Note: the PDK is modified. The flow below ran on IHP SG13G2 with a modified .lib file, in which the cells' delays, pin capacitances and power were randomly rescaled. The results are therefore not those of the original IHP SG13G2. The other PDK files (.lef, .gds, wire RC) are unchanged.

### src/rtl/memp_pkg.sv
// Shared state encoding and default sizing for the P-memory row writer.
package memp_pkg;

  typedef enum logic [1:0] {
    IDLE  = 2'd0,
    FILL  = 2'd1,
    WRITE = 2'd2,
    DONE  = 2'd3
  } memp_state_e;

  localparam int unsigned DEF_NUMBER_OF_CLUSTERS              = 1;
  localparam int unsigned DEF_NUMBER_OF_EQUATIONS_PER_CLUSTER = 9;
  localparam int unsigned DEF_ELEMENT_WIDTH                   = 64;
  localparam int unsigned DEF_ADDRESS_WIDTH                   = 20;

  // Counter width that stays legal when only one element per row is packed.
  function automatic int unsigned cnt_width(input int unsigned n);
    return (n > 1) ? $clog2(n) : 1;
  endfunction

endpackage

### src/rtl/memp_row_packer.sv
// Packs a stream of W-bit elements into an N*W row, element 0 at the LSB.
// row_full flags the accept of the last element; row_next already contains it.
module memp_row_packer
  import memp_pkg::*;
#(
  parameter int unsigned n_elems    = DEF_NUMBER_OF_EQUATIONS_PER_CLUSTER,
  parameter int unsigned elem_width = DEF_ELEMENT_WIDTH
) (
  input  logic                            clk,
  input  logic                            reset_n,
  input  logic                            clear,
  input  logic                            accept,
  input  logic [elem_width-1:0]           elem_data,
  output logic [n_elems*elem_width-1:0]   row_next,
  output logic                            row_full
);

  localparam int unsigned CW = cnt_width(n_elems);
  localparam int unsigned RW = n_elems * elem_width;

  logic [CW-1:0] cnt_q, cnt_d;
  logic [RW-1:0] row_q, row_d;
  logic          last_slot;

  assign last_slot = (cnt_q == CW'(n_elems - 1));

  always_comb begin
    cnt_d = cnt_q;
    row_d = row_q;
    if (clear) begin
      cnt_d = '0;
    end else if (accept) begin
      row_d[int'(cnt_q)*elem_width +: elem_width] = elem_data;
      cnt_d = last_slot ? '0 : cnt_q + 1'b1;
    end
  end

  assign row_next = row_d;
  assign row_full = accept && !clear && last_slot;

  always_ff @(posedge clk) begin
    if (!reset_n) begin
      cnt_q <= '0;
      row_q <= '0;
    end else begin
      cnt_q <= cnt_d;
      row_q <= row_d;
    end
  end

endmodule

### src/rtl/memp_writer.sv
// Collects N elements per row and writes number_of_clusters rows into the P memory.
// write_enable rises on the edge that accepts a row's last element; in_ready drops for that WRITE cycle.
module memp_writer
  import memp_pkg::*;
#(
  parameter int unsigned number_of_clusters              = DEF_NUMBER_OF_CLUSTERS,
  parameter int unsigned number_of_equations_per_cluster = DEF_NUMBER_OF_EQUATIONS_PER_CLUSTER,
  parameter int unsigned element_width                   = DEF_ELEMENT_WIDTH,
  parameter int unsigned address_width                   = DEF_ADDRESS_WIDTH
) (
  input  logic                                                      clk,
  input  logic                                                      reset_n,
  input  logic                                                      start,
  input  logic                                                      in_valid,
  input  logic [element_width-1:0]                                  in_data,
  output logic                                                      in_ready,
  output logic                                                      write_enable,
  output logic [address_width-1:0]                                  mem_write_address,
  output logic [number_of_equations_per_cluster*element_width-1:0]  mem_write_data,
  output logic                                                      busy,
  output logic                                                      finish
);

  localparam int unsigned RW = number_of_equations_per_cluster * element_width;

  memp_state_e              state_q, state_d;
  logic [address_width-1:0] row_addr_q, row_addr_d;
  logic [address_width-1:0] wr_addr_q, wr_addr_d;
  logic [RW-1:0]            wr_data_q, wr_data_d;
  logic                     in_ready_q, in_ready_d;
  logic                     write_enable_q, write_enable_d;
  logic                     busy_q, busy_d;
  logic                     finish_q, finish_d;
  logic                     accept, clear;
  logic [RW-1:0]            row_next;
  logic                     row_full;

  // in_ready is a flop that is only high in FILL, so start never collides with an accept.
  assign accept = in_ready_q && in_valid;

  memp_row_packer #(
    .n_elems    (number_of_equations_per_cluster),
    .elem_width (element_width)
  ) u_packer (
    .clk       (clk),
    .reset_n   (reset_n),
    .clear     (clear),
    .accept    (accept),
    .elem_data (in_data),
    .row_next  (row_next),
    .row_full  (row_full)
  );

  always_comb begin
    state_d    = state_q;
    row_addr_d = row_addr_q;
    wr_addr_d  = wr_addr_q;
    wr_data_d  = wr_data_q;
    clear      = 1'b0;
    case (state_q)
      IDLE, DONE: begin
        if (start) begin
          state_d    = FILL;
          row_addr_d = '0;
          clear      = 1'b1;
        end
      end
      FILL: begin
        if (row_full) begin
          state_d   = WRITE;
          wr_addr_d = row_addr_q;
          wr_data_d = row_next;
        end
      end
      WRITE: begin
        if (row_addr_q == address_width'(number_of_clusters - 1)) begin
          state_d = DONE;
        end else begin
          row_addr_d = row_addr_q + 1'b1;
          state_d    = FILL;
        end
      end
      default: state_d = IDLE;
    endcase
    in_ready_d     = (state_d == FILL);
    write_enable_d = (state_d == WRITE);
    busy_d         = (state_d == FILL) || (state_d == WRITE);
    finish_d       = (state_d == DONE);
  end

  always_ff @(posedge clk) begin
    if (!reset_n) begin
      state_q        <= IDLE;
      row_addr_q     <= '0;
      wr_addr_q      <= '0;
      wr_data_q      <= '0;
      in_ready_q     <= 1'b0;
      write_enable_q <= 1'b0;
      busy_q         <= 1'b0;
      finish_q       <= 1'b0;
    end else begin
      state_q        <= state_d;
      row_addr_q     <= row_addr_d;
      wr_addr_q      <= wr_addr_d;
      wr_data_q      <= wr_data_d;
      in_ready_q     <= in_ready_d;
      write_enable_q <= write_enable_d;
      busy_q         <= busy_d;
      finish_q       <= finish_d;
    end
  end

  assign in_ready          = in_ready_q;
  assign write_enable      = write_enable_q;
  assign mem_write_address = wr_addr_q;
  assign mem_write_data    = wr_data_q;
  assign busy              = busy_q;
  assign finish            = finish_q;

endmodule

### config.mk
export PLATFORM = ihp-sg13g2
export DESIGN_NAME = memp_writer
export DESIGN_NICKNAME = d
export VERILOG_FILES = /design/src/rtl/memp_pkg.sv /design/src/rtl/memp_row_packer.sv /design/src/rtl/memp_writer.sv
export SDC_FILE = /design/constraint.sdc
export NUM_CORES = 2
export LEC_CHECK = 0
export BUFFER_PORTS_ARGS = -buffer_cell sg13g2_buf_2
export CORE_MARGIN = 24
export CORE_UTILIZATION = 52
export CTS_BUF_LIST = sg13g2_buf_8
export CTS_CLUSTER_DIAMETER = 200
export DETAILED_ROUTE_END_ITERATION = 8
export LIB_FILES = /design/modified/sg13g2_stdcell_typ_1p20V_25C.lib
export PLACE_DENSITY = 0.8
export SYNTH_ARGS = -nofsm -noshare
export SYNTH_HDL_FRONTEND = slang
export SYNTH_SLANG_ARGS = --single-unit
export TNS_END_PERCENT = 5
### constraint.sdc
create_clock -name clk -period 4.23 [get_ports clk]
set_clock_uncertainty 0.2 [all_clocks]
set_input_delay 0.2115 -clock clk [delete_from_list [all_inputs] [get_ports clk]]
set_output_delay 0.2115 -clock clk [all_outputs]
set_load 0.01 [all_outputs]
### ihp-sg13g2_excerpts/config.mk
# From ihp-sg13g2/config.mk (excerpt)
# The design's config.mk overrides what is set with ?=.
export DONT_USE_CELLS += \
sg13g2_lgcp_1 \
sg13g2_sighold \
sg13g2_slgcp_1 \
sg13g2_dfrbp_2
export CORE_MARGIN ?= 17.5
export PLACE_DENSITY ?= 0.65
export MIN_ROUTING_LAYER    ?= Metal2
export MAX_ROUTING_LAYER    ?= Metal5
### ihp-sg13g2_excerpts/tech.lef
# From ihp-sg13g2/lef/sg13g2_tech.lef (excerpt)
LAYER Metal2
  TYPE ROUTING ;
  DIRECTION VERTICAL ;
  PITCH 0.48 ;
  WIDTH 0.20 ;
END Metal2
LAYER Metal3
  TYPE ROUTING ;
  DIRECTION HORIZONTAL ;
  PITCH 0.42 ;
  WIDTH 0.20 ;
END Metal3
LAYER Metal4
  TYPE ROUTING ;
  DIRECTION VERTICAL ;
  PITCH 0.48 ;
  WIDTH 0.20 ;
END Metal4
LAYER Metal5
  TYPE ROUTING ;
  DIRECTION HORIZONTAL ;
  PITCH 0.42 ;
  WIDTH 0.20 ;
END Metal5
# From ihp-sg13g2/lef/sg13g2_stdcell.lef (excerpt)
SITE CoreSite
  CLASS CORE ;
  SIZE 0.48 BY 3.78 ;
END CoreSite
### ihp-sg13g2_excerpts/setRC.tcl
# From ihp-sg13g2/setRC.tcl (excerpt)
# kohm/um and pF/um, for estimates until the routed wires are extracted.
set_layer_rc -layer Metal2 -resistance 2.53519E-03 -capacitance 1.69121E-04
set_layer_rc -layer Metal3 -resistance 1.54329E-03 -capacitance 1.82832E-04
set_layer_rc -layer Metal4 -resistance 6.31424E-04 -capacitance 1.66454E-04
set_layer_rc -layer Metal5 -resistance 6.84051E-04 -capacitance 8.57431E-05
set_wire_rc -signal -resistance 2.07259E-03 -capacitance 1.73072E-04
set_wire_rc -clock -resistance 2.48603E-03 -capacitance 1.44812E-04
### ihp-sg13g2_excerpts/modified/cells.lib
/* modified .lib: these are not the original PDK's values */
/* An excerpt, not the whole library; the values are the modified ones that the flow read. It holds,
   for a selection of cell families, the type with the most instances after synthesis. It also
   covers part of the worst setup path after layout. Some of that path's arcs have their delay
   table, with only the index points near the path's slews and loads. Of an arc's conditions, only
   those that set its delay on the path are kept. The other tables are samples, cut to their first
   index points. Everything else is left out. */
/* /design/modified/sg13g2_stdcell_typ_1p20V_25C.lib (modified) */
library (sg13g2_stdcell_typ_1p20V_25C) {
  delay_model : table_lookup;
  capacitive_load_unit (1,pf);
  leakage_power_unit : "1pW";
  time_unit : "1ns";
  voltage_unit : "1V";
  nom_voltage : 1.2;
  power_lut_template (POWER_7x7ds1) {
    variable_1 : input_transition_time;
    variable_2 : total_output_net_capacitance;
  }
  lu_table_template (TIMING_DELAY_7x7ds1) {
    variable_1 : input_net_transition;
    variable_2 : total_output_net_capacitance;
  }
  power_lut_template (passive_POWER_7x1ds1) {
    variable_1 : input_transition_time;
  }
  cell (sg13g2_a21oi_1) {
    area : 9.072;
    cell_leakage_power : 45.7908;
    pin (Y) {
      direction : "output";
      function : "!((A1*A2)+B1)";
      max_capacitance : 0.3;
      timing () {
        related_pin : "B1";
        timing_sense : negative_unate;
        timing_type : combinational;
        when : "(A1 * !A2)";
        cell_rise (TIMING_DELAY_7x7ds1) {
          index_1 ("0.0186, 0.0966, 0.174");
          index_2 ("0.001, 0.0234, 0.039");
          values ( \
            "0.0460219, 0.184997, 0.279198", \
            "0.0743332, 0.221644, 0.316103", \
            "0.0915853, 0.256592, 0.352036" \
          );
        }
      }
      internal_power () {
        related_pin : "B1";
        rise_power (POWER_7x7ds1) {
          index_1 ("0.0186, 0.0966");
          index_2 ("0.001, 0.0234");
          values ( \
            "0.0024914, 0.00298849", \
            "0.00242536, 0.00271201" \
          );
        }
      }
    }
    pin (A1) {
      direction : "input";
      capacitance : 0.00256183;
    }
    pin (A2) {
      direction : "input";
      capacitance : 0.00259207;
    }
    pin (B1) {
      direction : "input";
      capacitance : 0.00244655;
    }
  }
  cell (sg13g2_and2_1) {
    area : 9.072;
    cell_leakage_power : 99.0792;
    pin (X) {
      direction : "output";
      function : "(A*B)";
      max_capacitance : 0.3;
    }
    pin (A) {
      direction : "input";
      capacitance : 0.00188149;
    }
    pin (B) {
      direction : "input";
      capacitance : 0.00187673;
    }
  }
  cell (sg13g2_and4_1) {
    area : 14.5152;
    pin (X) {
      direction : "output";
      function : "(A*B*C*D)";
      max_capacitance : 0.3;
      timing () {
        related_pin : "D";
        timing_sense : positive_unate;
        timing_type : combinational;
        cell_rise (TIMING_DELAY_7x7ds1) {
          index_1 ("0.174, 0.3294");
          index_2 ("0.0234, 0.039, 0.0648");
          values ( \
            "0.326906, 0.381373, 0.468449", \
            "0.368032, 0.423455, 0.510703" \
          );
        }
      }
    }
    pin (A) {
      direction : "input";
      capacitance : 0.00175363;
    }
    pin (B) {
      direction : "input";
      capacitance : 0.00184688;
    }
    pin (C) {
      direction : "input";
      capacitance : 0.00184348;
    }
    pin (D) {
      direction : "input";
      capacitance : 0.00184937;
    }
  }
  cell (sg13g2_buf_2) {
    area : 9.072;
    pin (X) {
      direction : "output";
      function : "A";
      max_capacitance : 0.6;
      timing () {
        related_pin : "A";
        timing_sense : positive_unate;
        timing_type : combinational;
        cell_rise (TIMING_DELAY_7x7ds1) {
          index_1 ("0.0966, 0.174, 0.3294, 0.6408");
          index_2 ("0.078, 0.1296");
          values ( \
            "0.31266, 0.420512", \
            "0.35132, 0.459305", \
            "0.409182, 0.516539", \
            "0.495552, 0.601835" \
          );
        }
      }
    }
    pin (A) {
      direction : "input";
      capacitance : 0.00191206;
    }
  }
  cell (sg13g2_buf_8) {
    area : 23.5872;
    cell_leakage_power : 325.564;
    pin (X) {
      direction : "output";
      function : "A";
      max_capacitance : 2.4;
    }
    pin (A) {
      direction : "input";
      capacitance : 0.00625302;
    }
  }
  cell (sg13g2_dfrbpq_1) {
    area : 48.9888;
    cell_leakage_power : 301.204;
    pin (Q) {
      direction : "output";
      function : "IQ";
      max_capacitance : 0.3;
      timing () {
        related_pin : "CLK";
        timing_sense : non_unate;
        timing_type : rising_edge;
        cell_fall (TIMING_DELAY_7x7ds1) {
          index_1 ("0.0186, 0.0966, 0.174");
          index_2 ("0.001, 0.0234");
          values ( \
            "0.194399, 0.263489", \
            "0.241786, 0.311035", \
            "0.273643, 0.342855" \
          );
        }
      }
    }
    pin (CLK) {
      direction : "input";
      capacitance : 0.00216035;
      internal_power () {
        rise_power (passive_POWER_7x1ds1) {
          index_1 ("0.0186, 0.0966");
          values ( \
            "0.0127038, 0.0122596" \
          );
        }
      }
    }
    pin (D) {
      direction : "input";
      capacitance : 0.0011073;
    }
    pin (RESET_B) {
      direction : "input";
      capacitance : 0.00396759;
    }
    ff (IQ,IQN) {
      clear : "RESET_B'";
      clocked_on : "CLK";
      next_state : "D";
    }
  }
  cell (sg13g2_inv_1) {
    area : 5.4432;
    cell_leakage_power : 38.432;
    pin (Y) {
      direction : "output";
      function : "!(A)";
      max_capacitance : 0.3;
      timing () {
        related_pin : "A";
        timing_sense : negative_unate;
        timing_type : combinational;
        cell_rise (TIMING_DELAY_7x7ds1) {
          index_1 ("0.0186, 0.0966");
          index_2 ("0.001, 0.0234");
          values ( \
            "0.0289962, 0.119705", \
            "0.0561651, 0.179604" \
          );
        }
      }
    }
    pin (A) {
      direction : "input";
      capacitance : 0.0031542;
    }
  }
  cell (sg13g2_mux2_1) {
    area : 18.144;
    cell_leakage_power : 108.389;
    pin (X) {
      direction : "output";
      function : "(!S*A0)+(S*A1)";
      max_capacitance : 0.3;
      timing () {
        related_pin : "A0";
        timing_sense : positive_unate;
        timing_type : combinational;
        cell_rise (TIMING_DELAY_7x7ds1) {
          index_1 ("0.0186, 0.0966");
          index_2 ("0.001, 0.0234, 0.039");
          values ( \
            "0.104202, 0.197346, 0.255893", \
            "0.151042, 0.244625, 0.3033" \
          );
        }
      }
    }
    pin (A0) {
      direction : "input";
      capacitance : 0.00255811;
    }
    pin (A1) {
      direction : "input";
      capacitance : 0.00265384;
    }
    pin (S) {
      direction : "input";
      capacitance : 0.00464629;
    }
  }
  cell (sg13g2_nand2_1) {
    area : 7.2576;
    cell_leakage_power : 55.247;
    pin (Y) {
      direction : "output";
      function : "!(A*B)";
      max_capacitance : 0.3;
      timing () {
        related_pin : "A";
        timing_sense : negative_unate;
        timing_type : combinational;
        cell_rise (TIMING_DELAY_7x7ds1) {
          index_1 ("0.0186, 0.0966");
          index_2 ("0.001, 0.0234");
          values ( \
            "0.0281703, 0.107707", \
            "0.0541949, 0.160596" \
          );
        }
      }
    }
    pin (A) {
      direction : "input";
      capacitance : 0.00253962;
    }
    pin (B) {
      direction : "input";
      capacitance : 0.00262075;
    }
  }
  cell (sg13g2_nor2_1) {
    area : 7.2576;
    cell_leakage_power : 40.6325;
    pin (Y) {
      direction : "output";
      function : "!(A+B)";
      max_capacitance : 0.3;
    }
    pin (A) {
      direction : "input";
      capacitance : 0.00231092;
    }
    pin (B) {
      direction : "input";
      capacitance : 0.00221849;
    }
  }
  cell (sg13g2_nor4_2) {
    area : 21.7728;
    pin (Y) {
      direction : "output";
      function : "!(A+B+C+D)";
      max_capacitance : 0.6;
      timing () {
        related_pin : "B";
        timing_sense : negative_unate;
        timing_type : combinational;
        cell_rise (TIMING_DELAY_7x7ds1) {
          index_1 ("0.0186, 0.0966, 0.174");
          index_2 ("0.001, 0.0468");
          values ( \
            "0.117042, 0.41933", \
            "0.144949, 0.448699", \
            "0.163112, 0.472056" \
          );
        }
      }
    }
    pin (A) {
      direction : "input";
      capacitance : 0.00437675;
    }
    pin (B) {
      direction : "input";
      capacitance : 0.00434504;
    }
    pin (C) {
      direction : "input";
      capacitance : 0.00431077;
    }
    pin (D) {
      direction : "input";
      capacitance : 0.00420582;
    }
  }
  cell (sg13g2_o21ai_1) {
    area : 9.072;
    cell_leakage_power : 77.2504;
    pin (Y) {
      direction : "output";
      function : "!((A1+A2)*B1)";
      max_capacitance : 0.3;
      timing () {
        related_pin : "A2";
        timing_sense : negative_unate;
        timing_type : combinational;
        cell_fall (TIMING_DELAY_7x7ds1) {
          index_1 ("0.0186, 0.0966, 0.174");
          index_2 ("0.001, 0.0234");
          values ( \
            "0.0566243, 0.192489", \
            "0.0900945, 0.242987", \
            "0.108391, 0.284619" \
          );
        }
      }
      internal_power () {
        related_pin : "B1";
        rise_power (POWER_7x7ds1) {
          index_1 ("0.0186, 0.0966");
          index_2 ("0.001, 0.0234");
          values ( \
            "0.00296896, 0.00386929", \
            "0.00270009, 0.00345551" \
          );
        }
      }
    }
    pin (A1) {
      direction : "input";
      capacitance : 0.00269724;
    }
    pin (A2) {
      direction : "input";
      capacitance : 0.00267248;
    }
    pin (B1) {
      direction : "input";
      capacitance : 0.0025677;
    }
  }
  cell (sg13g2_or4_1) {
    area : 14.5152;
    cell_leakage_power : 60.8134;
    pin (X) {
      direction : "output";
      function : "(A+B+C+D)";
      max_capacitance : 0.3;
      timing () {
        related_pin : "A";
        timing_sense : positive_unate;
        timing_type : combinational;
        cell_rise (TIMING_DELAY_7x7ds1) {
          index_1 ("0.0186, 0.0966, 0.174");
          index_2 ("0.001, 0.0234");
          values ( \
            "0.074305, 0.15091", \
            "0.121693, 0.19813", \
            "0.154439, 0.232234" \
          );
        }
      }
    }
    pin (A) {
      direction : "input";
      capacitance : 0.00214792;
    }
    pin (B) {
      direction : "input";
      capacitance : 0.00207263;
    }
    pin (C) {
      direction : "input";
      capacitance : 0.00204544;
    }
    pin (D) {
      direction : "input";
      capacitance : 0.0019773;
    }
  }
  cell (sg13g2_tiehi) {
    area : 7.2576;
    cell_leakage_power : 22.0651;
    pin (L_HI) {
      direction : "output";
      function : "1";
    }
  }
  cell (sg13g2_xnor2_1) {
    area : 14.5152;
    cell_leakage_power : 68.1684;
    pin (Y) {
      direction : "output";
      function : "!(A^B)";
      max_capacitance : 0.3;
      timing () {
        related_pin : "A";
        timing_sense : non_unate;
        timing_type : combinational;
        cell_rise (TIMING_DELAY_7x7ds1) {
          index_1 ("0.0186, 0.0966, 0.174");
          index_2 ("0.001, 0.0234");
          values ( \
            "0.0756106, 0.259117", \
            "0.113894, 0.30383", \
            "0.137676, 0.34245" \
          );
        }
      }
    }
    pin (A) {
      direction : "input";
      capacitance : 0.00528448;
    }
    pin (B) {
      direction : "input";
      capacitance : 0.00478301;
    }
  }
}
Results with the modified .lib:
==> Word-level counts from Yosys, hierarchy flattened <==
Cells that the tools add are included.
{ "totals": {"register_bits": 1202, "in_bits": 68, "word_cells": 50} }
{ "op_classes": {"n_addsub": 3, "eq_ne": 9, "n_shift": 2, "mux": 13, "n_bitwise": 1, "reduce_logical": 12} }
{ "ops": {"columns": ["cell", "n"], "rows": [
  ["$mux W576", 2],
  ["$bwmux W576", 1],
  ["$shift A64 B34 Y576 const A", 1],
  ["$shiftx A64 B34 Y576", 1],
  ["$mux W20", 2],
  ["$pmux W20 S2", 1],
  ["$neg A10 Y34", 1],
  ["$add A20 B1 Y20 const B", 1],
  ["$logic_not A20 Y1", 1],
  ["$eq A2 B2 Y1 const B", 4],
  ["$mux W2", 3],
  ["$pmux W2 S3", 1],
  ["$add A4 B1 Y4 const B", 1],
  ["$eq A2 B1 Y1 const B", 2],
  ["$eq A4 B4 Y1 const B", 1],
  ["$mux W4", 1],
  ["$ne A2 B2 Y1 const B", 2],
  ["$reduce_or A2 Y1", 2],
  ["$logic_and A1 B1 Y1", 3],
  ["$reduce_and A3 Y1", 1],
  ["$logic_not A2 Y1", 1],
  ["$mux W1", 2],
  ["$reduce_and A2 Y1", 1],
  ["$reduce_bool A2 Y1", 1],
  ["3 further kinds", 3]
]} }

==> Logic depth before layout (Yosys ltp) <==
{ "logic_depth": {"ltp_word": 10, "ltp_mapped": 10} }

==> Hierarchy <==
A second synthesis with hierarchy kept.
{ "hier_totals": {"cells_unflattened": 5147, "hier_area_um2": 108694.5} }
{ "by_module_without_submodules": {"columns": ["module", "instances", "cells_per_inst", "area_each_um2", "seq_area_each_um2"], "rows": [
  ["memp_row_packer", 1, 3058, 64759.6, 28413.5],
  ["memp_writer", 1, 2089, 43934.9, 30471.0]
]} }

==> Worst setup path after synthesis <==
OpenSTA, ideal clock, no wires.
{ "synth_path": {"kind": "flip-flop to flip-flop", "from": "register state_q[0]", "to": "register u_packer.row_q[446]", "arrival_time_ps": 1576, "slack_ps": 2305, "stages_incl_launch_ff": 11, "path_buffers": 5, "synth_period_minus_slack_ps": 1925, "path_cell_list": "dfrbpq_1 -> buf_8 -> xnor2_1 -> a21o_1 -> buf_8 -> nor4_2 -> buf_8 -> buf_16 -> buf_8 -> mux2_1 -> and2_1"} }
{ "synth_via": {"elab_chain_len": 4, "word_cells_on_any_way": 5} }
{ "synth_lines": {"columns": ["item", "line_no", "source"], "rows": [
  ["start, declared", "memp_writer.sv:26", "memp_state_e state_q, state_d;"],
  ["start signal, assigned", "memp_writer.sv:102", "state_q <= state_d;"],
  ["$eq A2 B2 Y1 or $logic_not A2 Y1 (tied branches)", "memp_writer.sv:60", "case (state_q)"],
  ["$reduce_or A2 Y1 *", "memp_writer.sv:60", null],
  ["$mux W1 *", "memp_writer.sv:60", null],
  ["$mux W576 *", "memp_row_packer.sv:30", "if (clear) begin"],
  ["end signal, assigned", "memp_row_packer.sv:47", "row_q <= row_d;"],
  ["end, declared", "memp_row_packer.sv:22", "logic [RW-1:0] row_q, row_d;"]
]} }
Mark *: on every way between the ends. The rest lies on a longest branch, timed or not.
A chain may end at the register's enable or synchronous reset.

==> Worst setup path after layout <==
{ "layout_path": {"from": "register u_packer.cnt_q[0]", "to": "register wr_data_q[555] (netlist: mem_write_data[555])"} }
{ "layout_via": {"elab_chain_len": 5, "word_cells_on_any_way": 9} }
{ "layout_lines": {"columns": ["item", "line_no", "source"], "rows": [
  ["start, declared", "memp_row_packer.sv:21", "logic [CW-1:0] cnt_q, cnt_d;"],
  ["start signal, assigned", "memp_row_packer.sv:46", "cnt_q <= cnt_d;"],
  ["$neg A10 Y34", "memp_row_packer.sv:33", "row_d[int'(cnt_q)*elem_width +: elem_width] = elem_data;"],
  ["$shiftx A64 B34 Y576 or $shift A64 B34 Y576 (tied branches)", "memp_row_packer.sv:33", null],
  ["$bwmux W576", "memp_row_packer.sv:33", null],
  ["$mux W576", "memp_row_packer.sv:32", "end else if (accept) begin"],
  ["$mux W576", "memp_row_packer.sv:30", null],
  ["end signal, assigned", "memp_writer.sv:105", "wr_data_q <= wr_data_d;"],
  ["end, declared", "memp_writer.sv:29", "logic [RW-1:0] wr_data_q, wr_data_d;"]
]} }
Parallel ways exist; a longest one is shown, timed or not.

==> Use of the excerpt's cells after synthesis <==
{ "synth_cell_usage": {"columns": ["lib_cell", "n", "area_um2"], "rows": [
  ["dfrbpq_1", 1154, 56533.1],
  ["a21oi_1", 921, 8355.3],
  ["inv_1", 602, 3276.8],
  ["o21ai_1", 583, 5289.0],
  ["nand2_1", 362, 2627.3],
  ["nor2_1", 274, 1988.6],
  ["mux2_1", 237, 4300.1],
  ["buf_8", 186, 4387.2],
  ["buf_2", 60, 544.3],
  ["and2_1", 58, 526.2],
  ["nor4_2", 5, 108.9],
  ["or4_1", 3, 43.5],
  ["xnor2_1", 2, 29.0],
  ["and4_1", 1, 14.5],
  ["tiehi", 1, 7.3],
  ["other types (16)", 590, 6127.2],
  ["all cells", 5039, 94158.3]
]} }

==> Slew, load and delay along the final worst setup path <==
With extracted wires. A load is pins plus wire; the timer also models wire resistance, so a delay can differ from the table's value at that load.
{ "layout_launch": {"kind": "flip-flop to flip-flop", "launch_clock_arrival_ns": 0.6954} }
{ "layout_arcs": {"columns": ["lib_cell", "arc", "edges", "input_wire_delay_ns", "in_slew_ns", "fanout", "load_pF", "arc_delay_ns"], "rows": [
  ["dfrbpq_1", "CLK -> Q", "rise -> fall", 0.0000, 0.0499, 6, 0.0181, 0.2662],
  ["buf_1", "A -> X", "fall -> fall", 0.0001, 0.0800, 6, 0.0310, 0.2275],
  ["nor4_2", "B -> Y", "fall -> rise", 0.0001, 0.1526, 4, 0.0180, 0.2723],
  ["and4_1", "D -> X", "rise -> rise", 0.0003, 0.2333, 5, 0.0514, 0.4384],
  ["buf_2", "A -> X", "rise -> rise", 0.0016, 0.2657, 7, 0.1017, 0.4328],
  ["buf_1", "A -> X", "rise -> rise", 0.0025, 0.3196, 8, 0.0392, 0.3666],
  ["buf_1", "A -> X", "rise -> rise", 0.0012, 0.2490, 8, 0.0283, 0.2995],
  ["buf_1", "A -> X", "rise -> rise", 0.0000, 0.1833, 5, 0.0252, 0.2662],
  ["o21ai_1", "A2 -> Y", "rise -> fall", 0.0006, 0.1642, 1, 0.0034, 0.1250],
  ["a21oi_1", "B1 -> Y", "fall -> rise", 0.0000, 0.1038, 1, 0.0018, 0.0811],
  ["dlygate4sd3_1", "A -> X", "rise -> rise", 0.0000, 0.0587, 1, 0.0031, 0.5600]
]} }
{ "layout_path_end": {"arrival_time_ns": 4.0374, "t_required_ns": 4.5749, "slack_ns": 0.5375} }

Results with the modified .lib:
==> impl_results.md <==
- Cell Count, Final, Fillers Out: between 7000 and 8000
- Pre-antenna DRT Iters: 5
- Antenna viol nets, final: 0
- Slew @ Worst Pin: approximately 1.2 ns
- Failing checks: max-fanout violations
- Setup violators final: 0
- Clock period minus worst slack: approximately 3.7 ns
- Clock H-tree levels: 5
- IO Count: roughly 670
- Initial core utilization: approximately 53%
- P_leak: 2010 nW
- Setup crit start kind: flip-flop
- Slew margin rel.: 51.2%
- Placer Congestion: ~0.58
- VDD IR max: about 11 mV
- Die Wd: ~470 µm
- WL/cell: between 30 and 40 µm
- Core outline area: 0.178 mm²
- DP Worst Slack: ~0.90 ns
- Via count: 40800
- Die height: 474 µm
- RSZ-0062 raised after global routing: false
- Initial antenna violation count: 0
- Worst min-delay path class: reg2reg
- Synth area leaders: dfrbpq_1 60%, a21oi_1 8.9%, o21ai_1 5.6%
- Slew Limit Fails: 0
- Most frequent cells in the layout: 1154 x dfrbpq_1, 1154 x tiehi, 921 x a21oi_1, 680 x buf_2, 602 x inv_1
- Nets: 7292
- Clk sinks: between 1000 and 1500
- Clock Tree Buf Depth: 4
- Dpl cells: approximately 7000
- Port Buffers: around 670
- Syn_area_per_cell: about 19 µm²
- Cell variety after synth: 31
- Layout cell share with drive strength beyond 1: about an eighth
- Number of well taps: 0
- Reg2reg start: u_packer.cnt_q[0]$_SDFFE_PP0P_
- Detailed placement HPWL: approximately 180000 µm
- Area grow syn2layout: 18.0%
- Clk root buf: buf_8
- Hold Crit Start: u_packer.row_q[321]$_SDFF_PN0_
- Pin count of the biggest net entering global routing: 17
- Global-route wire length before repair: 332000 µm
- Final WS setup: between 0.5 and 0.6 ns
- DRT iter0 DRCs: 2638
- Gr usage total: between 10% and 20%
- CTS tree: done
- Vias in the first global route: ~40000
- Final instance area: around 0.11 mm²
- Mapped Cells: a little over 5000
- Top cell type by total area after synthesis: dfrbpq_1
- Later-pin clock latency in the skew report: around 0.70 ns
- # diodes: 0
- Period utilization: between 80% and 90%
- Sequential area share after synthesis: between 60% and 70%
- FP Rows: around 110
- FMAX: between 200 and 300 MHz
- Drc violations: 0
- Crit path max fanout: 8
- Clk slew on worst S/H paths: ~0.050 ns
- Crit. End Element: flip-flop
- Setup_tns: 0 ns
- Max-fanout violation count: 1
- Status: complete, but fails checks
- Final Hold Viols: 0
- CP Data Required Time: between 4 and 5 ns
- Register bit total from synthesis: between 1000 and 1500
- Total CTS buffers: approximately 190
- Total power draw: 25.6 mW
- Final wirelength: 236000 µm
- Critical Path Source: u_packer.cnt_q[0]$_SDFFE_PP0P_
- WHS: between 0.15 and 0.2 ns
- Synth warn: 1
- Grt ovf: 0
- Fin util: a little over 60%
- CP Class: reg2reg
- Vias per cell: 5.64
- Synth top area share: around 60%
- # Max-Cap Violations: 0
- Dpl cell area: roughly 0.11 mm²
- Synthesized area: around 0.094 mm²
- Pwr Density: around 230 mW/mm²
- Die area: around 0.22 mm²
- Worst EP arrival: between 4 and 5 ns
## kinds of logic (layout without fill, tap and decap cells)
group	after synthesis	after routing	synth area share [%]
AOI/OAI and AO/OA	1509	1509	14.6
muxes	237	237	4.57
buffers and inverters	1076	2122	11.6
DFF	1154	1154	60.0
xor gates and xnor gates	3	3	0.0462
other	1	1154	0.00771
and+or+nand+nor	1059	1059	9.13
## cells in the mapped netlist (all sizes together)
cell,count
dfrbpq,1154
a21oi,921
inv,603
o21ai,583
buf,473
nand2,362
nand2b,308
nor2,274
mux2,237
and2,58
nand3,14
nor4,13
nor3,10
nand4,9
a21o,5
nand3b,4
or4,3
xnor2,2
and3,1
and4,1
nor2b,1
or3,1
tiehi,1
xor2,1
## where the power goes
| part | switching [mW] | internal, mW |
|---|---|---|
| clock network | 2.43 | 5.68 |
| registers | 0.00474 | 16.9 |
| logic | 0.383 | 0.184 |
| total | 2.82 | 22.8 |
## timing repair
item / 4_1_cts / 5_1_grt
hold endpoints to repair: 224 / 0
resized for setup: 0 / 0
setup buffers: 0 / 0
hold buffers: 61 / 0
## final timing paths
kind                                 endpoint  slack (ns)  cells past startpoint
min reg2reg  mem_write_data[321]$_SDFFE_PN0P_        0.17                      2
max reg2reg  mem_write_data[555]$_SDFFE_PN0P_        0.54                     10
min          mem_write_data[321]$_SDFFE_PN0P_        0.17                      2
max          mem_write_data[555]$_SDFFE_PN0P_        0.54                     10
## worst max-delay path: stages, from the launching register on
cell           delay, ns
dfrbpq_1            0.27
buf_1               0.23
nor4_2              0.27
and4_1              0.44
buf_2               0.43
buf_1               0.37
buf_1               0.30
buf_1               0.27
o21ai_1             0.13
a21oi_1             0.08
dlygate4sd3_1       0.56
## cell type report
type                    count  area, µm²
tie cells                1154       8380
clock inverters             1       10.9
fillers                  8845      67400
inverters                 603       3280
clock buffers             209       4930
flip-flops and latches   1154      56500
multi-input cells        2808      26600
repair buffers           1309      11300
## metal layers
layer | global-route usage, % | vias up | part of all wire (%) | routed length, µm
Metal1 | - | 20400 | - | -
Metal2 | 31.9 | 19000 | 50 | 118000
Metal3 | 21.3 | 1325 | 45 | 106000
Metal4 | 0.517 | 16 | 4.6 | 10800
Metal5 | 0 | - | 0.093 | 220
## registers in the layout, indices dropped and copies added (netlist names)
name,count
finish,1
busy,1
row_addr_q,20
mem_write_data,576
write_enable,1
state_q,2
u_packer.cnt_q,4
mem_write_address,20
u_packer.row_q,528
in_ready,1
Note: power is estimated with default switching activity, not from simulation.
